This design was run with a modified .lib file in place of the original IHP SG13G2 PDK's. Gate delays, capacitances and power were changed (see the excerpt below), so these are not the results of the original IHP SG13G2. The PDK's .lef, .gds and wire RC files are unchanged.

### src/rtl/pmem_burst_bridge.sv
// pmem_burst_bridge
//   Splits each 128-bit Wishbone line transfer into two in-order 64-bit beats
//   on a request/grant burst memory port. Read beats are reassembled into a
//   full line before a single-cycle ACK.
//
// Ports
//   clk, rst_n   : clock (rising edge), asynchronous active-low reset
//   wb_cyc/stb   : Wishbone cycle / strobe
//   wb_we        : 1 = write line, 0 = read line
//   wb_sel       : per-byte enables for the line
//   wb_adr       : line address
//   wb_dat_m     : write line data
//   wb_dat_s     : read line data, valid while wb_ack = 1
//   wb_ack       : one-cycle completion pulse
//   wb_rty       : retry, never asserted
//   mem_req      : beat request valid
//   mem_we       : beat is a write
//   mem_addr     : beat address {line address, beat index}
//   mem_wdata    : write beat data
//   mem_wmask    : write beat byte mask
//   mem_gnt      : beat accepted while mem_req = 1
//   mem_rvalid   : read beat returned, in request order
//   mem_rdata    : read beat data
module pmem_burst_bridge #(
   parameter int LINE_ADR_W = 12
) (
   input  logic                  clk,
   input  logic                  rst_n,
   input  logic                  wb_cyc,
   input  logic                  wb_stb,
   input  logic                  wb_we,
   input  logic [15:0]           wb_sel,
   input  logic [LINE_ADR_W-1:0] wb_adr,
   input  logic [127:0]          wb_dat_m,
   output logic [127:0]          wb_dat_s,
   output logic                  wb_ack,
   output logic                  wb_rty,
   output logic                  mem_req,
   output logic                  mem_we,
   output logic [LINE_ADR_W:0]   mem_addr,
   output logic [63:0]           mem_wdata,
   output logic [7:0]            mem_wmask,
   input  logic                  mem_gnt,
   input  logic                  mem_rvalid,
   input  logic [63:0]           mem_rdata
);

   typedef enum logic [2:0] {
      ST_IDLE  = 3'd0,
      ST_REQ0  = 3'd1,
      ST_REQ1  = 3'd2,
      ST_RWAIT = 3'd3,
      ST_DONE  = 3'd4
   } state_t;

   state_t                state_r;
   logic [LINE_ADR_W-1:0] adr_r;
   logic                  we_r;
   logic [15:0]           sel_r;
   logic [127:0]          dat_r;
   logic                  rcnt_r;
   logic [63:0]           line_lo_r;

   // Retry is never signalled.
   assign wb_rty = 1'b0;

   // Transfer sequencer: holding registers, beat issue, read reassembly and ACK.
   // Every memory-side output is loaded on the edge that enters the state it
   // belongs to, so outputs are pure flops with no input-to-output path.
   // A write beat with an all-zero mask is loaded with mem_req = 0, which lets
   // the owning state fall through in one cycle without waiting for a grant.
   // The ACK flop takes wb_cyc on the edge entering DONE, so a master that has
   // dropped CYC by then never sees the pulse.
   always_ff @(posedge clk or negedge rst_n) begin
      if (!rst_n) begin
         state_r   <= ST_IDLE;
         adr_r     <= {LINE_ADR_W{1'b0}};
         we_r      <= 1'b0;
         sel_r     <= 16'h0000;
         dat_r     <= 128'd0;
         rcnt_r    <= 1'b0;
         line_lo_r <= 64'd0;
         wb_dat_s  <= 128'd0;
         wb_ack    <= 1'b0;
         mem_req   <= 1'b0;
         mem_we    <= 1'b0;
         mem_addr  <= {(LINE_ADR_W + 1){1'b0}};
         mem_wdata <= 64'd0;
         mem_wmask <= 8'h00;
      end else begin
         case (state_r)
            ST_IDLE: begin
               wb_ack <= 1'b0;
               if (wb_cyc && wb_stb) begin
                  adr_r    <= wb_adr;
                  we_r     <= wb_we;
                  sel_r    <= wb_sel;
                  dat_r    <= wb_dat_m;
                  rcnt_r   <= 1'b0;
                  mem_addr <= {wb_adr, 1'b0};
                  if (wb_we) begin
                     mem_req   <= |wb_sel[7:0];
                     mem_we    <= |wb_sel[7:0];
                     mem_wdata <= wb_dat_m[63:0];
                     mem_wmask <= wb_sel[7:0];
                  end else begin
                     mem_req   <= 1'b1;
                     mem_we    <= 1'b0;
                     mem_wdata <= 64'd0;
                     mem_wmask <= 8'h00;
                  end
                  state_r <= ST_REQ0;
               end else begin
                  state_r <= ST_IDLE;
               end
            end
            ST_REQ0: begin
               if (!mem_req || mem_gnt) begin
                  mem_addr <= {adr_r, 1'b1};
                  if (we_r) begin
                     mem_req   <= |sel_r[15:8];
                     mem_we    <= |sel_r[15:8];
                     mem_wdata <= dat_r[127:64];
                     mem_wmask <= sel_r[15:8];
                  end else begin
                     mem_req   <= 1'b1;
                     mem_we    <= 1'b0;
                  end
                  state_r <= ST_REQ1;
               end else begin
                  state_r <= ST_REQ0;
               end
            end
            ST_REQ1: begin
               // Beat 0 may come back while beat 1 is still being requested.
               if (!we_r && mem_rvalid && !rcnt_r) begin
                  line_lo_r <= mem_rdata;
                  rcnt_r    <= 1'b1;
               end else begin
                  rcnt_r    <= rcnt_r;
               end
               if (!mem_req || mem_gnt) begin
                  mem_req <= 1'b0;
                  mem_we  <= 1'b0;
                  if (we_r) begin
                     wb_ack  <= wb_cyc;
                     state_r <= ST_DONE;
                  end else begin
                     state_r <= ST_RWAIT;
                  end
               end else begin
                  state_r <= ST_REQ1;
               end
            end
            ST_RWAIT: begin
               if (mem_rvalid) begin
                  if (!rcnt_r) begin
                     line_lo_r <= mem_rdata;
                     rcnt_r    <= 1'b1;
                     state_r   <= ST_RWAIT;
                  end else begin
                     wb_dat_s <= {mem_rdata, line_lo_r};
                     rcnt_r   <= 1'b0;
                     wb_ack   <= wb_cyc;
                     state_r  <= ST_DONE;
                  end
               end else begin
                  state_r <= ST_RWAIT;
               end
            end
            ST_DONE: begin
               // STB is deliberately not looked at here.
               wb_ack  <= 1'b0;
               state_r <= ST_IDLE;
            end
            default: begin
               wb_ack  <= 1'b0;
               mem_req <= 1'b0;
               mem_we  <= 1'b0;
               rcnt_r  <= 1'b0;
               state_r <= ST_IDLE;
            end
         endcase
      end
   end

endmodule

### config.mk
export PLATFORM = ihp-sg13g2
export DESIGN_NAME = pmem_burst_bridge
export DESIGN_NICKNAME = d
export VERILOG_FILES = /design/src/rtl/pmem_burst_bridge.sv
export SDC_FILE = /design/constraint.sdc
export NUM_CORES = 1
export LEC_CHECK = 0
export BUFFER_PORTS_ARGS = -buffer_cell sg13g2_buf_2
export CORE_UTILIZATION = 55
export CTS_CLUSTER_DIAMETER = 100
export DETAILED_ROUTE_END_ITERATION = 8
export GPL_ROUTABILITY_DRIVEN = 0
export HOLD_SLACK_MARGIN = 0.05
export LIB_FILES = /design/modified/sg13g2_stdcell_typ_1p20V_25C.lib
export PLACE_DENSITY_LB_ADDON = 0.25
export SYNTH_ARGS = -nofsm -noshare
export SYNTH_HDL_FRONTEND = slang
export SYNTH_SLANG_ARGS = --single-unit
### constraint.sdc
create_clock -name clk -period 5.5 [get_ports clk]
set_input_delay 1.65 -clock clk [delete_from_list [all_inputs] [get_ports clk]]
set_output_delay 1.65 -clock clk [all_outputs]
set_load 0.02 [all_outputs]
### ihp-sg13g2_excerpts/config.mk
# Some lines of ihp-sg13g2/config.mk
# A value set with ?= is a default, which the design's own settings replace.
export DONT_USE_CELLS += \
sg13g2_lgcp_1 \
sg13g2_sighold \
sg13g2_slgcp_1 \
sg13g2_dfrbp_2
export IO_PLACER_V ?= Metal2
export IO_PLACER_H ?= Metal3
export MIN_ROUTING_LAYER    ?= Metal2
export MAX_ROUTING_LAYER    ?= Metal5
### ihp-sg13g2_excerpts/tech.lef
# Some lines of ihp-sg13g2/lef/sg13g2_tech.lef
LAYER Metal1
  TYPE ROUTING ;
  DIRECTION HORIZONTAL ;
  PITCH 0.42 ;
  WIDTH 0.16 ;
END Metal1
LAYER Metal2
  TYPE ROUTING ;
  DIRECTION VERTICAL ;
  PITCH 0.48 ;
  WIDTH 0.20 ;
END Metal2
LAYER Metal3
  TYPE ROUTING ;
  DIRECTION HORIZONTAL ;
  PITCH 0.42 ;
  WIDTH 0.20 ;
END Metal3
LAYER Metal4
  TYPE ROUTING ;
  DIRECTION VERTICAL ;
  PITCH 0.48 ;
  WIDTH 0.20 ;
END Metal4
LAYER Metal5
  TYPE ROUTING ;
  DIRECTION HORIZONTAL ;
  PITCH 0.42 ;
  WIDTH 0.20 ;
END Metal5
# Some lines of ihp-sg13g2/lef/sg13g2_stdcell.lef
SITE CoreSite
  CLASS CORE ;
  SIZE 0.48 BY 3.78 ;
END CoreSite
### ihp-sg13g2_excerpts/setRC.tcl
# Some lines of ihp-sg13g2/setRC.tcl
# Resistance in kohm and capacitance in pF, per um of wire. Final timing uses extracted values instead.
set_layer_rc -layer Metal2 -resistance 2.53519E-03 -capacitance 1.69121E-04
set_layer_rc -layer Metal3 -resistance 1.54329E-03 -capacitance 1.82832E-04
set_layer_rc -layer Metal4 -resistance 6.31424E-04 -capacitance 1.66454E-04
set_layer_rc -layer Metal5 -resistance 6.84051E-04 -capacitance 8.57431E-05
set_wire_rc -signal -resistance 2.07259E-03 -capacitance 1.73072E-04
set_wire_rc -clock -resistance 2.48603E-03 -capacitance 1.44812E-04
### ihp-sg13g2_excerpts/modified/cells.lib
/* modified .lib (not the original values) */
/* An excerpt, not the whole library; the values are the modified ones that the flow read. Cells:
   for some kinds of gate, the type with the most total area after synthesis of run 1. Some cells of
   the worst setup path after layout of run 1 are included. Delay tables are given for some arcs of
   that path, cut to the rows and columns near its slews and loads. Where several tables fit an
   arc's edges, the slowest sets its delay; tables that set no delay on this path are left out. The
   other tables are samples, cut to their first index points. Everything else is left out. */
/* /design/modified/sg13g2_stdcell_typ_1p20V_25C.lib (modified) */
library (sg13g2_stdcell_typ_1p20V_25C) {
  delay_model : table_lookup;
  capacitive_load_unit (1,pf);
  leakage_power_unit : "1pW";
  time_unit : "1ns";
  voltage_unit : "1V";
  input_threshold_pct_fall : 50;
  input_threshold_pct_rise : 50;
  nom_voltage : 1.2;
  output_threshold_pct_fall : 50;
  output_threshold_pct_rise : 50;
  slew_lower_threshold_pct_fall : 20;
  slew_lower_threshold_pct_rise : 20;
  slew_upper_threshold_pct_fall : 80;
  slew_upper_threshold_pct_rise : 80;
  power_lut_template (POWER_7x7ds1) {
    variable_1 : input_transition_time;
    variable_2 : total_output_net_capacitance;
  }
  lu_table_template (TIMING_DELAY_7x7ds1) {
    variable_1 : input_net_transition;
    variable_2 : total_output_net_capacitance;
  }
  power_lut_template (passive_POWER_7x1ds1) {
    variable_1 : input_transition_time;
  }
  cell (sg13g2_a21oi_1) {
    area : 9.072;
    cell_leakage_power : 90.4368;
    pin (Y) {
      direction : "output";
      function : "!((A1*A2)+B1)";
      timing () {
        related_pin : "A1";
        timing_sense : negative_unate;
        timing_type : combinational;
        cell_rise (TIMING_DELAY_7x7ds1) {
          index_1 ("0.0186, 0.0966, 0.174");
          index_2 ("0.001, 0.0234");
          values ( \
            "0.0426883, 0.16262", \
            "0.0661095, 0.192157", \
            "0.0789303, 0.216991" \
          );
        }
      }
    }
    pin (A1) {
      direction : "input";
      capacitance : 0.00310434;
    }
    pin (A2) {
      direction : "input";
      capacitance : 0.00314097;
    }
    pin (B1) {
      direction : "input";
      capacitance : 0.00296464;
    }
  }
  cell (sg13g2_and2_1) {
    area : 9.072;
    cell_leakage_power : 111.464;
    pin (X) {
      direction : "output";
      function : "(A*B)";
      timing () {
        related_pin : "A";
        timing_sense : positive_unate;
        timing_type : combinational;
        cell_rise (TIMING_DELAY_7x7ds1) {
          index_1 ("0.0186, 0.0966");
          index_2 ("0.001, 0.0234");
          values ( \
            "0.0609937, 0.124275", \
            "0.0906082, 0.154785" \
          );
        }
      }
    }
    pin (A) {
      direction : "input";
      capacitance : 0.00325448;
    }
    pin (B) {
      direction : "input";
      capacitance : 0.00324623;
    }
  }
  cell (sg13g2_buf_1) {
    area : 7.2576;
    cell_leakage_power : 76.1187;
    pin (X) {
      direction : "output";
      function : "A";
    }
    pin (A) {
      direction : "input";
      capacitance : 0.00271607;
    }
  }
  cell (sg13g2_buf_2) {
    area : 9.072;
    pin (X) {
      direction : "output";
      function : "A";
      timing () {
        related_pin : "A";
        timing_sense : positive_unate;
        timing_type : combinational;
        cell_rise (TIMING_DELAY_7x7ds1) {
          index_1 ("0.0186, 0.0966, 0.174");
          index_2 ("0.001, 0.0468, 0.078");
          values ( \
            "0.0734495, 0.165325, 0.222657", \
            "0.122496, 0.215787, 0.273056", \
            "0.15423, 0.249462, 0.306819" \
          );
        }
      }
    }
    pin (A) {
      direction : "input";
      capacitance : 0.00314311;
    }
  }
  cell (sg13g2_dfrbpq_1) {
    area : 48.9888;
    cell_leakage_power : 239.943;
    pin (Q) {
      direction : "output";
      function : "IQ";
      timing () {
        related_pin : "CLK";
        timing_sense : non_unate;
        timing_type : rising_edge;
        cell_rise (TIMING_DELAY_7x7ds1) {
          index_1 ("0.0186, 0.0966, 0.174");
          index_2 ("0.001, 0.0234");
          values ( \
            "0.186011, 0.263652", \
            "0.230721, 0.309045", \
            "0.261267, 0.339448" \
          );
        }
      }
    }
    pin (CLK) {
      direction : "input";
      capacitance : 0.00337901;
      internal_power () {
        rise_power (passive_POWER_7x1ds1) {
          index_1 ("0.0186, 0.0966, 0.174");
          values ( \
            "0.00806416, 0.00778216, 0.00780144" \
          );
        }
      }
    }
    pin (D) {
      direction : "input";
      capacitance : 0.00173194;
    }
    pin (RESET_B) {
      direction : "input";
      capacitance : 0.00620573;
    }
    ff (IQ,IQN) {
      clear : "RESET_B'";
      clocked_on : "CLK";
      next_state : "D";
    }
  }
  cell (sg13g2_inv_1) {
    area : 5.4432;
    cell_leakage_power : 56.0728;
    pin (Y) {
      direction : "output";
      function : "!(A)";
      timing () {
        related_pin : "A";
        timing_sense : negative_unate;
        timing_type : combinational;
        cell_rise (TIMING_DELAY_7x7ds1) {
          index_1 ("0.0186, 0.0966, 0.174");
          index_2 ("0.001, 0.0234");
          values ( \
            "0.0195365, 0.0806521", \
            "0.0378417, 0.12101", \
            "0.0469863, 0.152978" \
          );
        }
      }
    }
    pin (A) {
      direction : "input";
      capacitance : 0.00255203;
    }
  }
  cell (sg13g2_mux2_1) {
    area : 18.144;
    cell_leakage_power : 204.461;
    pin (X) {
      direction : "output";
      function : "(!S*A0)+(S*A1)";
      timing () {
        related_pin : "S";
        timing_sense : negative_unate;
        timing_type : combinational;
        when : "(A0 * !A1)";
        cell_rise (TIMING_DELAY_7x7ds1) {
          index_1 ("0.174, 0.3294");
          index_2 ("0.001, 0.0234");
          values ( \
            "0.161094, 0.226948", \
            "0.18902, 0.254934" \
          );
        }
      }
      internal_power () {
        related_pin : "S";
        rise_power (POWER_7x7ds1) {
          index_1 ("0.0186, 0.0966, 0.174");
          index_2 ("0.001, 0.0234, 0.039");
          values ( \
            "0.0084414, 0.00879535, 0.00882093", \
            "0.00835645, 0.00869246, 0.00874677", \
            "0.00832743, 0.0085976, 0.00865489" \
          );
        }
      }
    }
    pin (A0) {
      direction : "input";
      capacitance : 0.00258591;
    }
    pin (A1) {
      direction : "input";
      capacitance : 0.00268269;
    }
    pin (S) {
      direction : "input";
      capacitance : 0.00469679;
    }
  }
  cell (sg13g2_nand2_1) {
    area : 7.2576;
    pin (Y) {
      direction : "output";
      function : "!(A*B)";
      timing () {
        related_pin : "B";
        timing_sense : negative_unate;
        timing_type : combinational;
        cell_fall (TIMING_DELAY_7x7ds1) {
          index_1 ("0.0186, 0.0966");
          index_2 ("0.0234, 0.039");
          values ( \
            "0.178163, 0.266684", \
            "0.229433, 0.319044" \
          );
        }
      }
    }
    pin (A) {
      direction : "input";
      capacitance : 0.00277049;
    }
    pin (B) {
      direction : "input";
      capacitance : 0.002859;
    }
  }
  cell (sg13g2_nand3_1) {
    area : 9.072;
    cell_leakage_power : 51.439;
    pin (Y) {
      direction : "output";
      function : "!(A*B*C)";
    }
    pin (A) {
      direction : "input";
      capacitance : 0.00276458;
    }
    pin (B) {
      direction : "input";
      capacitance : 0.00288911;
    }
    pin (C) {
      direction : "input";
      capacitance : 0.00286;
    }
  }
  cell (sg13g2_nor2_1) {
    area : 7.2576;
    cell_leakage_power : 45.6079;
    pin (Y) {
      direction : "output";
      function : "!(A+B)";
      timing () {
        related_pin : "A";
        timing_sense : negative_unate;
        timing_type : combinational;
        cell_rise (TIMING_DELAY_7x7ds1) {
          index_1 ("0.0186, 0.0966");
          index_2 ("0.001, 0.0234");
          values ( \
            "0.0566297, 0.233438", \
            "0.0885743, 0.275454" \
          );
        }
      }
    }
    pin (A) {
      direction : "input";
      capacitance : 0.00340556;
    }
    pin (B) {
      direction : "input";
      capacitance : 0.00326935;
    }
  }
  cell (sg13g2_o21ai_1) {
    area : 9.072;
    cell_leakage_power : 124.107;
    pin (Y) {
      direction : "output";
      function : "!((A1+A2)*B1)";
      timing () {
        related_pin : "B1";
        timing_sense : negative_unate;
        timing_type : combinational;
        when : "(!A1 * A2)";
        cell_rise (TIMING_DELAY_7x7ds1) {
          index_1 ("0.0966, 0.174, 0.3294");
          index_2 ("0.001, 0.0234, 0.039");
          values ( \
            "0.0744881, 0.219411, 0.299015", \
            "0.0931433, 0.27334, 0.359464", \
            "0.119583, 0.359948, 0.464779" \
          );
        }
      }
      internal_power () {
        related_pin : "B1";
        rise_power (POWER_7x7ds1) {
          index_1 ("0.0186, 0.0966, 0.174");
          index_2 ("0.001, 0.0234, 0.039");
          values ( \
            "0.00158805, 0.00206962, 0.00206247", \
            "0.00144423, 0.0018483, 0.00188484", \
            "0.00158327, 0.00171265, 0.00184052" \
          );
        }
      }
    }
    pin (A1) {
      direction : "input";
      capacitance : 0.00364127;
    }
    pin (A2) {
      direction : "input";
      capacitance : 0.00360785;
    }
    pin (B1) {
      direction : "input";
      capacitance : 0.0034664;
    }
  }
  cell (sg13g2_or4_1) {
    area : 14.5152;
    cell_leakage_power : 63.2956;
    pin (X) {
      direction : "output";
      function : "(A+B+C+D)";
      timing () {
        related_pin : "A";
        timing_sense : positive_unate;
        timing_type : combinational;
        cell_rise (TIMING_DELAY_7x7ds1) {
          index_1 ("0.0186, 0.0966, 0.174");
          index_2 ("0.001, 0.0234");
          values ( \
            "0.0898415, 0.182464", \
            "0.147138, 0.239557", \
            "0.186731, 0.280792" \
          );
        }
      }
    }
    pin (A) {
      direction : "input";
      capacitance : 0.00287251;
    }
    pin (B) {
      direction : "input";
      capacitance : 0.00277184;
    }
    pin (C) {
      direction : "input";
      capacitance : 0.00273547;
    }
    pin (D) {
      direction : "input";
      capacitance : 0.00264434;
    }
  }
  cell (sg13g2_tielo) {
    area : 7.2576;
    cell_leakage_power : 30.081;
    pin (L_LO) {
      direction : "output";
      function : "0";
    }
  }
}
The following results are with the modified .lib, not the original.
; Word-level counts from Yosys, hierarchy flattened
; Cells that the tools add are included.
[op_classes]
eq_ne = 13
muxes = 45
n_bitwise = 3
n_reduce_logical = 22
[ops]
columns = op, n
row1 = $mux W64, 7
row2 = $pmux W64 S2, 2
row3 = $mux W8, 4
row4 = $mux W13, 2
row5 = $pmux W13 S2, 1
row6 = $mux W1, 18
row7 = $ne A2 B2 Y1 const B, 9
row8 = $pmux W8 S2, 1
row9 = $reduce_and A4 Y1, 4
row10 = $reduce_or A8 Y1, 2
row11 = $mux W3, 4
row12 = $pmux W1 S4, 3
row13 = $pmux W3 S4, 1
row14 = $eq A3 B2 Y1 const B, 2
row15 = $reduce_and A3 Y1, 2
row16 = $reduce_and A5 Y1, 1
row17 = $reduce_bool A2 Y1, 2
row18 = $reduce_or A2 Y1, 2
row19 = $eq A3 B1 Y1 const B, 1
row20 = $eq A3 B3 Y1 const B, 1
row21 = $logic_and A1 B1 Y1, 3
row22 = $logic_not A1 Y1, 3
row23 = $logic_not A3 Y1, 1
row24 = $not A1 Y1, 3
row25 = other kinds (4), 4
[word_totals]
regBits = 441
in_bits = 227
output_inout_bits = 217

; Logic depth before layout (Yosys ltp)
; Gate-level depths: netlist of run 1.
[logic_depth]
word_depth = 5
ltp_mapped = 10

; Worst setup path before layout of run 1
; OpenSTA, ideal clock, no wires.
[synth_path]
path_type = input to register
startpoint = in wb_stb
endpoint = reg mem_wdata[0]
arrival_ns = 2.781
setup_slack_ns = 2.574
path_stages = 9
n_path_buf = 4
cell_sequence = and2_1 nand2_1 buf_4 o21ai_1 buf_2 o21ai_1 buf_4 buf_8 mux2_1
[synth_between]
elab_chain_len = 3
[synth_rtl]
columns = element, line
row1 = start: declaration, 30  ; input logic wb_stb,
row2 = $logic_and A1 B1 Y1, 94  ; if (wb_cyc && wb_stb) begin
row3 = $ne A2 B2 Y1 (no line), --
row4 = $reduce_and A4 Y1 (no line), --
row5 = end signal: assignment, 104  ; mem_wdata <= wb_dat_m[63:0];
row6 = end signal: assignment, 123  ; mem_wdata <= dat_r[127:64];
row7 = end: declaration, 41  ; output logic [63:0] mem_wdata,
; No other way between the ends.
; A chain may end at the register's enable or synchronous reset.

; Worst setup path after layout of run 1
[layout_path]
startpoint = in wb_cyc
endpoint = reg mem_wdata[5]
[layout_between]
elab_chain_len = 3
[layout_rtl]
columns = element, line
row1 = start: declaration, 29  ; input logic wb_cyc,
row2 = $logic_and A1 B1 Y1, 94
row3 = $ne A2 B2 Y1 (no line), --
row4 = $reduce_and A4 Y1 (no line), --
; No other way between the ends.

; Use of the excerpt's cells after synthesis of run 1
[synth_cell_usage]
columns = cell_type, n, total_area_um2
row1 = dfrbpq_1, 369, 18076.9
row2 = mux2_1, 351, 6368.5
row3 = o21ai_1, 80, 725.8
row4 = nand3_1, 74, 671.3
row5 = inv_1, 79, 430.0
row6 = buf_1, 56, 406.4
row7 = a21oi_1, 31, 281.2
row8 = and2_1, 15, 136.1
row9 = nor2_1, 17, 123.4
row10 = buf_2, 10, 90.7
row11 = nand2_1, 7, 50.8
row12 = or4_1, 1, 14.5
row13 = tielo, 1, 7.3
row14 = types not in the excerpt (12), 29, 446.2
row15 = all cells, 1120, 27829.2

; Cell delays on the worst setup path of the routed design of run 1
; With extracted wires. A load is pins plus wire; the timer also models wire resistance, so a delay can differ from the table's value at that load.
[layout_path_start]
path_type = input to register
port_arrival_ns = 1.6500
[layout_path_arcs]
columns = cell_type, pins, edges, input_wire_delay_ns, in_slew_ns, fanout, load_pF, arc_delay_ns
row1 = buf_2, A->X, rise->rise, 0.0001, 0.0001, 2, 0.0092, 0.0782
row2 = and2_1, A->X, rise->rise, 0.0001, 0.0381, 3, 0.0167, 0.1127
row3 = nand2_1, B->Y, rise->fall, 0.0004, 0.0721, 7, 0.0316, 0.2600
row4 = o21ai_1, B1->Y, fall->rise, 0.0005, 0.2952, 7, 0.0345, 0.4123
row5 = o21ai_1, B1->Y, rise->fall, 0.0004, 0.6133, 6, 0.0469, 0.6901
row6 = buf_1, A->X, fall->fall, 0.0019, 0.5616, 8, 0.0482, 0.3687
row7 = buf_1, A->X, fall->fall, 0.0015, 0.2063, 8, 0.0478, 0.2936
row8 = mux2_1, S->X, fall->rise, 0.0007, 0.2007, 1, 0.0045, 0.1762
[layout_path_end]
arrival_ns = 4.0473
required_time_ns = 5.8229
setup_slack_ns = 1.7756

The following results are with the modified .lib, not the original.
==> impl_metrics.py, run 1 <==
metrics = {
    "setup_path": {
        "cp_max_fo": 8,
        "startpoint": "wb_cyc",
        "ff2ff_path_depth": 6,
        "crit_required_ps": 5820,
        "reg2reg_slack_ps": 2330,
        "crit_path_start_kind": "input port",
        "critPathKind": "input port to flip-flop",
        "crit_path_end_kind": "flip-flop",
        "cp-endpoint": "mem_wdata[5]",
        "reg2reg_from": "state_r[0]",
        "critPathArrivalTime_ps": 4050,
        "timing.rr.end": "mem_wdata[5]",
    },
    "die": {
        "die_y_um": 260,
        "fp.dieW_um": 260,
        "tap_cells": 0,
        "dieArea_mm2": 0.0676,
        "initial_utilization_pct": 55.5,
        "ios": 444,
        "coreArea_mm2": 0.0501,
        "num_rows": 59,
    },
    "yosys": {
        "syn_nets": 1347,
        "yosys-top-cells-count": "369 x dfrbpq_1, 351 x mux2_1, 80 x o21ai_1, 79 x inv_1, 74 x nand3_1",
        "synth.largest_area_cell": "dfrbpq_1",
        "synth_area_leaders": "dfrbpq_1 65%, mux2_1 23%, o21ai_1 2.6%",
        "seq_area_frac_synth_pct": 65.0,
        "avgSynthCellArea_um2": 24.8,
        "postSynthCellCount": 1120,
        "synth_flop_cell": "dfrbpq_1",
        "synth.distinct_cells": 25,
        "ys_warn_count": 1,
        "netlist_area_mm2": 0.0278,
        "ys_ff_latch": 369,
        "synth.most_common_cell": "dfrbpq_1",
        "synth_top_area_share_pct": 65.0,
    },
    "sta": {
        "worst_slew_pin_slew_ps": 776,
        "fmax_ghz": 0.268,
        "drv_slew": 0,
        "holdWs_ps": 333,
        "period_share_pct": 67.7,
        "drv_fanout": 0,
        "rsz0062_at_grt": "no",
        "finalCriticalPeriod_ps": 3720,
        "slew_headroom_pct": 69.0,
        "finClkSkew_ps": 16.0,
        "hold_viol": 0,
        "finalSetupViolCount": 0,
        "finalSetupTns_ps": 0,
    },
    "grt": {
        "grt_start_max_net_pins": 9,
        "overflow": 0,
        "track_usage_pct": 10.8,
        "grt_first_pass_wirelength_um": 85500,
        "grt_pass1_vias": 11200,
        "antenna_found_initial": 0,
    },
    "detailed_routing": {
        "metal3_length_um": 27000,
        "routed-via-count": 10200,
        "metal4_length_um": 939,
        "viasPerCell": 6.00,
        "drt_iter0_markers": 433,
        "wl_metal2_um": 29500,
        "wl_per_cell_um": 33.7,
        "antenna_left": 0,
        "drt-total-wl_um": 57400,
        "firstDrtPassIters": 5,
        "drc": 0,
    },
    "power_and_ir_drop": {
        "ir_drop_mv": 4.32,
        "powerDensity_mw_per_mm2": 254,
        "leakage_uw": 0.710,
    },
    "layout": {
        "diodes": 0,
        "final_net_count": 1933,
        "fin_util_pct": 69.4,
        "drive_gt1_share_pct": 29.8,
        "area_delta_synth_final_pct": 24.9,
        "fillers": 2134,
    },
    "cts": {
        "cts_resized": 0,
        "htreeDepth": 3,
        "cts-root-to-sink-buffers": 3,
        "cts.sinks": 369,
        "hold_buffers": 0,
        "cts_made_buffers": 56,
        "cts_tree": "done",
        "post-cts-setup-buffers": 0,
        "path_clk_slew_ps": 40,
        "clk_latency_ps": 480,
        "clock-root-buffer": "buf_8",
    },
    "placed_design": {
        "portBuffers": 442,
        "dp_hpwl_um": 46800,
    },
    "worst_hold_path": {
        "hold_class": "flip-flop to flip-flop",
    },
    "flow_run": {
        "cap_violations": 0,
    },
    "run_status": {
        "status": "finished clean",
    },
}
==> logic make-up after synthesis <==
group | count (synthesis) | synth area share [%]
buffers and inverters | 156 | 4.20
AO/OA/AOI/OAI | 117 | 3.88
AND/OR/NAND/NOR | 126 | 4.06
multiplexers | 351 | 22.9
flip-flops | 369 | 65.0
other | 1 | 0.0261
==> where the power goes <==
group | total, uW | switching, uW | internal [uW]
Clock | 1900 | 853 | 1040
Sequential | 4410 | 477 | 3940
Combinational | 2520 | 1330 | 1180
==> worst min-delay path by stage <==
stage	startpoint	end	slack [ps]	cells after the start
after floorplan	dat_r[127]	dat_r[127]	330	1
after global placement	mem_addr[0]	mem_addr[0]	310	2
after detailed placement	mem_addr[0]	mem_addr[0]	320	2
after CTS	mem_addr[0]	mem_addr[0]	330	2
after global routing	line_lo_r[26]	wb_dat_s[26]	360	1
final	mem_addr[0]	mem_addr[0]	330	2
==> critical path, stage by stage <==
cell and delay [ps]:
buf_2 80, and2_1 110, nand2_1 260, o21ai_1 410, o21ai_1 690, buf_1 370, buf_1 290, mux2_1 180
==> through the flow <==
stage          instances  power (uW)  setup slack [ps]  area (um2)
2_1_floorplan       1120        5990              2570       27800
3_3_place_gp        1648        6900              1490       32300
3_5_place_dp        1648        6970              1350       32300
4_1_cts             1707        8870              1820       34800
5_1_grt             1707        9250              1590       34800
6_report            1707        8830              1780       34800
==> area by class of cell <==
class / count / area, um2 / area share, %
inverters: 79 / 430 / 1.24
clock buffers: 59 / 2440 / 7.03
repair buffers: 605 / 5220 / 15.0
flip-flops and latches: 369 / 18100 / 52.0
tie cells: 1 / 7.26 / 0.0209
multi-input cells: 594 / 8580 / 24.7
==> placed cells by master (no fill, tap or decap), drive strengths merged <==
master and n:
o21ai 80, nand2b 2, dfrbpq 369, and2 15
nand3b 1, a21o 2, and3 1, a21oi 31
nor2b 2, a221oi 1, mux2 351, or4 1
nor3 1, nand3 74, inv 79, a22oi 3
buf 664, nand2 7, tielo 1, nor4 4
nor2 18
==> state kept, by name, summed over array words and instances (netlist names), 3 cells and up <==
name,count
adr_r,12
dat_r,64
line_lo_r,64
sel_r,8
mem_wdata,64
wb_dat_s,128
mem_addr,13
state_r,3
mem_wmask,8
==> routing by layer <==
metal   GRT usage, %  share of wire [%]  vias up
Metal1             -                  -     5367
Metal2          25.5                 51     4737
Metal3          18.3                 47      142
Metal4         0.172                1.6        2
Metal5             0              0.014        -
No activity file was read; power rests on OpenSTA's default activity.
==> inputs of run 2 (changes only) <==
--- a/config.mk
+++ b/config.mk
@@ -6,7 +6,7 @@
 export NUM_CORES = 1
 export LEC_CHECK = 0
 export BUFFER_PORTS_ARGS = -buffer_cell sg13g2_buf_2
-export CORE_UTILIZATION = 55
+export CORE_UTILIZATION = 48
 export CTS_CLUSTER_DIAMETER = 100
 export DETAILED_ROUTE_END_ITERATION = 8
 export GPL_ROUTABILITY_DRIVEN = 0
==> constraint.sdc (replaced) <==
create_clock -name clk -period 3.2 [get_ports clk]
set_input_delay 0.96 -clock clk [delete_from_list [all_inputs] [get_ports clk]]
set_output_delay 0.96 -clock clk [all_outputs]
set_load 0.02 [all_outputs]
The following results are with the modified .lib, not the original.
==> impl_metrics.py, run 2 (same netlist as run 1, synthesis figures left out) <==
metrics = {
    "detailed_routing": {
        "wl_per_cell_um": 34.4,
        "firstDrtPassIters": 4,
        "drc": 0,
        "routed-via-count": 10300,
        "antenna_left": 0,
        "drt-total-wl_um": 59500,
        "drt_iter0_markers": 442,
        "viasPerCell": 5.95,
    },
    "sta": {
        "drv_slew": 0,
        "drv_fanout": 0,
        "hold_viol": 0,
        "worst_slew_pin_slew_ps": 464,
        "finalSetupTns_ps": 0,
        "finalCriticalPeriod_ps": 2370,
        "period_share_pct": 73.9,
        "finClkSkew_ps": 11.5,
        "finalSetupViolCount": 0,
        "slew_headroom_pct": 81.5,
        "fmax_ghz": 0.423,
        "rsz0062_at_grt": "no",
    },
    "placed_design": {
        "portBuffers": 442,
        "dp_hpwl_um": 48600,
        "place_area_mm2": 0.0325,
        "placed_cells": 1672,
    },
    "layout": {
        "final_net_count": 1957,
        "mostFrequentLayoutCells": "453 x buf_2, 369 x dfrbpq_1, 351 x mux2_1",
        "area_delta_synth_final_pct": 25.7,
        "fillers": 2724,
        "drive_gt1_share_pct": 29.9,
        "diodes": 0,
        "stdcell_area_mm2": 0.0350,
        "layout_commonest_cell": "buf_2",
        "largest_reg_flops": 128,
        "multi_input_area_mm2": 0.00858,
        "largest_register": "wb_dat_s",
        "final-instance-count-excl-fill": 1731,
        "regArea_mm2": 0.0181,
    },
    "grt": {
        "track_usage_pct": 9.99,
        "grt_pass1_vias": 11500,
        "grt_first_pass_wirelength_um": 87600,
        "overflow": 0,
        "antenna_found_initial": 0,
        "grt_start_max_net_pins": 9,
    },
    "die": {
        "tap_cells": 0,
        "num_rows": 63,
        "initial_utilization_pct": 48.6,
        "fp.dieW_um": 276,
        "coreArea_mm2": 0.0573,
        "ios": 444,
        "dieArea_mm2": 0.0761,
        "die_y_um": 276,
    },
    "setup_path": {
        "critical_path.slowest_cell": "buf_1",
        "cp_cell_sequence": "buf_2, and2_1, nand2_1, buf_1, buf_1, buf_1, buf_1, mux2_1",
        "cp_max_fo": 8,
        "critPathKind": "input port to flip-flop",
        "crit_path_end_kind": "flip-flop",
        "crit_path_start_kind": "input port",
        "crit_required_ps": 3530,
        "critPathMaxStageDelay_ps": 340,
        "crit_path_frequent_cell": "buf_1",
        "critPathArrivalTime_ps": 2700,
    },
    "cts": {
        "cts.sinks": 369,
        "htreeDepth": 3,
        "cts-root-to-sink-buffers": 3,
        "hold_buffers": 0,
        "clk_latency_ps": 470,
        "path_clk_slew_ps": 40,
        "clock-root-buffer": "buf_8",
        "post-cts-setup-buffers": 0,
        "cts_made_buffers": 56,
        "cts_resized": 0,
        "cts_tree": "done",
    },
    "flow_run": {
        "cap_violations": 0,
    },
    "worst_hold_path": {
        "hold_class": "flip-flop to flip-flop",
    },
    "power_and_ir_drop": {
        "powerDensity_mw_per_mm2": 435,
        "ir_drop_mv": 5.59,
        "leakage_uw": 0.932,
    },
    "run_status": {
        "status": "finished clean",
    },
}
-- run 2: layout make-up --
cell class / instances / area share, %
inverter: 79 / 1.23
sequential: 369 / 51.7
timing repair buffer: 629 / 15.6
multi-input combinational: 594 / 24.5
clock buffer: 59 / 6.99
tie: 1 / 0.0208
-- run 2: per-layer routing --
layer	global-route usage (%)	routed length [um]	vias to the layer above	part of all wire, %
Metal1	-	-	5415	-
Metal2	23.3	30500	4743	51
Metal3	17.1	28100	133	47
Metal4	0.0453	853	3	1.4
Metal5	0	10	-	0.017
-- run 2: through the flow --
| stage | total power, uW | util [%] | hold WS, ps | setup WS, ps |
|---|---|---|---|---|
| after CTS | 15300 | 61.1 | 327 | 827 |
| after floorplan | 10300 | - | 332 | 964 |
| after global placement | 11900 | 56.8 | 310 | 381 |
| final | 15200 | 61.1 | 328 | 834 |
| after global routing | 16000 | 61.1 | 349 | 608 |
| after detailed placement | 12000 | 56.8 | 312 | 327 |
-- run 2: path summary, 6_finish.rpt --
check	start	slack [ps]	depth (start not counted)	end
min in group asynchronous	rst_n	950	2	dat_r[85]
setup / recovery	wb_cyc	830	8	dat_r[79]
hold / removal	mem_addr[0]	330	2	mem_addr[0]
hold reg to reg	mem_addr[0]	330	2	mem_addr[0]
setup reg to reg	state_r[1]	850	8	mem_wdata[28]
max in group asynchronous	rst_n	1070	5	wb_dat_s[10]
-- run 2: worst max-delay path, delay by kind of cell --
| family | cells | cell delay [ps] |
|---|---|---|
| simple gates | 2 | 200 |
| buf+inv | 5 | 1330 |
| mux | 1 | 210 |
-- run 2: where the power goes --
part / internal, uW / switching (uW) / total, uW
registers: 6770 / 810 / 7580
logic: 2040 / 2310 / 4350
clock network: 1790 / 1480 / 3270
==> inputs of run 3 (changes only) <==
--- a/config.mk
+++ b/config.mk
@@ -5,8 +5,9 @@
 export SDC_FILE = /design/constraint.sdc
 export NUM_CORES = 1
 export LEC_CHECK = 0
+export ABC_AREA = 1
 export BUFFER_PORTS_ARGS = -buffer_cell sg13g2_buf_2
-export CORE_UTILIZATION = 48
+export CORE_UTILIZATION = 53
 export CTS_CLUSTER_DIAMETER = 100
 export DETAILED_ROUTE_END_ITERATION = 8
 export GPL_ROUTABILITY_DRIVEN = 0
==> constraint.sdc (replaced) <==
create_clock -name clk -period 2.3 [get_ports clk]
set_input_delay 0.69 -clock clk [delete_from_list [all_inputs] [get_ports clk]]
set_output_delay 0.69 -clock clk [all_outputs]
set_load 0.02 [all_outputs]
The following results are with the modified .lib, not the original.
==> impl_metrics.py, run 3 <==
metrics = {
    "run_status": {
        "status": "finished clean",
    },
    "power_and_ir_drop": {
        "ir_drop_mv": 5.67,
        "leakage_uw": 0.739,
        "power_uw": 20000,
        "powerDensity_mw_per_mm2": 557,
    },
    "layout": {
        "diodes": 0,
        "layout_commonest_cell": "buf_2",
        "final_net_count": 2273,
        "mostFrequentLayoutCells": "471 x buf_2, 394 x a21oi_1, 369 x dfrbpq_1",
        "area_delta_synth_final_pct": 26.7,
        "fillers": 2345,
        "largest_register": "wb_dat_s",
        "regArea_mm2": 0.0181,
        "largest_reg_flops": 128,
        "multi_input_area_mm2": 0.00859,
        "drive_gt1_share_pct": 27.7,
    },
    "setup_path": {
        "crit_required_ps": 2620,
        "crit_path_end_kind": "flip-flop",
        "cp_max_fo": 8,
        "critPathKind": "flip-flop to flip-flop",
        "crit_path_start_kind": "flip-flop",
        "critPathArrivalTime_ps": 2290,
    },
    "sta": {
        "drv_fanout": 0,
        "drv_slew": 0,
        "finalSetupTns_ps": 0,
        "rsz0062_at_grt": "no",
        "finalCriticalPeriod_ps": 1970,
        "finClkSkew_ps": 14.8,
        "slew_headroom_pct": 86.4,
        "finalSetupViolCount": 0,
        "fmax_ghz": 0.507,
        "period_share_pct": 85.8,
        "hold_viol": 0,
        "worst_slew_pin_slew_ps": 340,
    },
    "cts": {
        "htreeDepth": 3,
        "clk_latency_ps": 480,
        "cts.sinks": 369,
        "clock-root-buffer": "buf_8",
        "cts_made_buffers": 56,
        "post-cts-setup-buffers": 0,
        "cts-root-to-sink-buffers": 3,
        "cts_tree": "done",
        "path_clk_slew_ps": 40,
    },
    "yosys": {
        "postSynthCellCount": 1388,
        "synth_flop_cell": "dfrbpq_1",
        "synth_top_area_share_pct": 63.8,
        "synth_area_leaders": "dfrbpq_1 64%, a21oi_1 13%, mux2_1 8.6%",
        "synth.most_common_cell": "a21oi_1",
        "avgSynthCellArea_um2": 20.4,
        "yosys-top-cells-count": "394 x a21oi_1, 369 x dfrbpq_1, 182 x nor2_1, 135 x mux2_1, 91 x inv_1",
        "netlist_area_mm2": 0.0284,
        "ys_ff_latch": 369,
        "syn_nets": 1615,
        "synth.distinct_cells": 21,
        "ys_warn_count": 1,
        "seq_area_frac_synth_pct": 63.8,
        "synth.largest_area_cell": "dfrbpq_1",
    },
    "placed_design": {
        "dp_hpwl_um": 53700,
        "portBuffers": 442,
    },
    "detailed_routing": {
        "drc": 0,
        "antenna_left": 0,
        "firstDrtPassIters": 4,
        "wl_metal2_um": 35900,
        "viasPerCell": 6.00,
        "drt-total-wl_um": 66100,
        "routed-via-count": 12300,
        "drt_iter0_markers": 668,
        "metal3_length_um": 28500,
        "wl_per_cell_um": 32.3,
        "metal4_length_um": 1640,
    },
    "die": {
        "num_rows": 60,
        "die_y_um": 266,
        "initial_utilization_pct": 54.2,
        "coreArea_mm2": 0.0524,
        "dieArea_mm2": 0.0709,
        "fp.dieW_um": 266,
        "ios": 444,
        "tap_cells": 0,
    },
    "grt": {
        "antenna_found_initial": 0,
        "overflow": 0,
        "track_usage_pct": 11.8,
        "grt_first_pass_wirelength_um": 97000,
        "grt_pass1_vias": 12900,
        "grt_start_max_net_pins": 9,
    },
    "flow_run": {
        "cap_violations": 0,
    },
    "worst_hold_path": {
        "hold_class": "flip-flop to flip-flop",
    },
}
run 3: changes by cell type in the layout (fill, tap and decap cells not counted), moves of 14 or more:
cell	change
o21ai_1	-80
nand3_1	-72
nor2_1	+165
buf_1	+33
mux2_1	-216
buf_4	+14
buf_2	+18
a21oi_1	+363
and3_1	+71
run 3: path summary, 6_finish.rpt:
path,to,start,cells past startpoint,slack [ps]
worst max-delay path,mem_wdata[46],state_r[0],10,330
worst min-delay path,line_lo_r[26],line_lo_r[26],2,320
worst max register to register,mem_wdata[46],state_r[0],10,330
worst min register to register,line_lo_r[26],line_lo_r[26],2,320
max in group asynchronous,dat_r[64],rst_n,6,440
min in group asynchronous,wb_dat_s[7],rst_n,2,870
run 3: through the flow:
stage | instance area [um2] | util (%) | hold WS [ps] | instances | worst slack, ps
floorplan | 28400 | - | 301 | 1388 | 581
global placement | 33400 | 63.8 | 309 | 1980 | 297
detailed placement | 33500 | 63.9 | 312 | 1989 | -341
CTS | 35900 | 68.6 | 324 | 2047 | 343
global route | 35900 | 68.6 | 337 | 2047 | 183
finish | 35900 | 68.6 | 325 | 2047 | 327
run 3: area by class of cell:
cell class | instances | area share, %
sequential | 369 | 50.3
inverter | 96 | 1.48
multi-input combinational | 819 | 23.9
tie | 1 | 0.0202
timing repair buffer | 703 | 17.5
clock buffer | 59 | 6.80
run 3: power by group:
group / switching, uW / total, uW / internal (uW)
Combinational: 3400 / 5260 / 1860
Clock: 2090 / 4580 / 2490
Sequential: 1060 / 10200 / 9110
run 3: critical path, stage by stage, from the launching register on:
cell and delay (ps):
dfrbpq_1 280, and3_1 200, buf_1 220, nand2_1 170, nand2_2 120, buf_8 140
buf_4 160, buf_1 130, buf_1 220, a21oi_1 100, a21oi_1 70
run 3: kinds of logic (layout without fill, tap and decap cells):
logic type      after synthesis  count (layout)  synth area share [%]
mux                         135             135                  8.64
buf+inv                     199             858                  5.94
simple gates                285             285                  8.83
other cells                   1               1                0.0256
compound gates              399             399                  12.8
flops                       369             369                  63.8
run 3: timing repair:
action / in CTS / in global routing
hold buffers: 0 / 0
setup endpoints to repair: 35 / 0
resized for setup: 2 / 0
run 3: layer usage:
| metal | track usage, % | share of wire [%] | vias up |
|---|---|---|---|
| Metal1 | - | - | 6323 |
| Metal3 | 18.3 | 43 | 247 |
| Metal4 | 0.116 | 2.5 | 0 |
| Metal5 | 0 | 0 | - |
| Metal2 | 29.9 | 54 | 5721 |
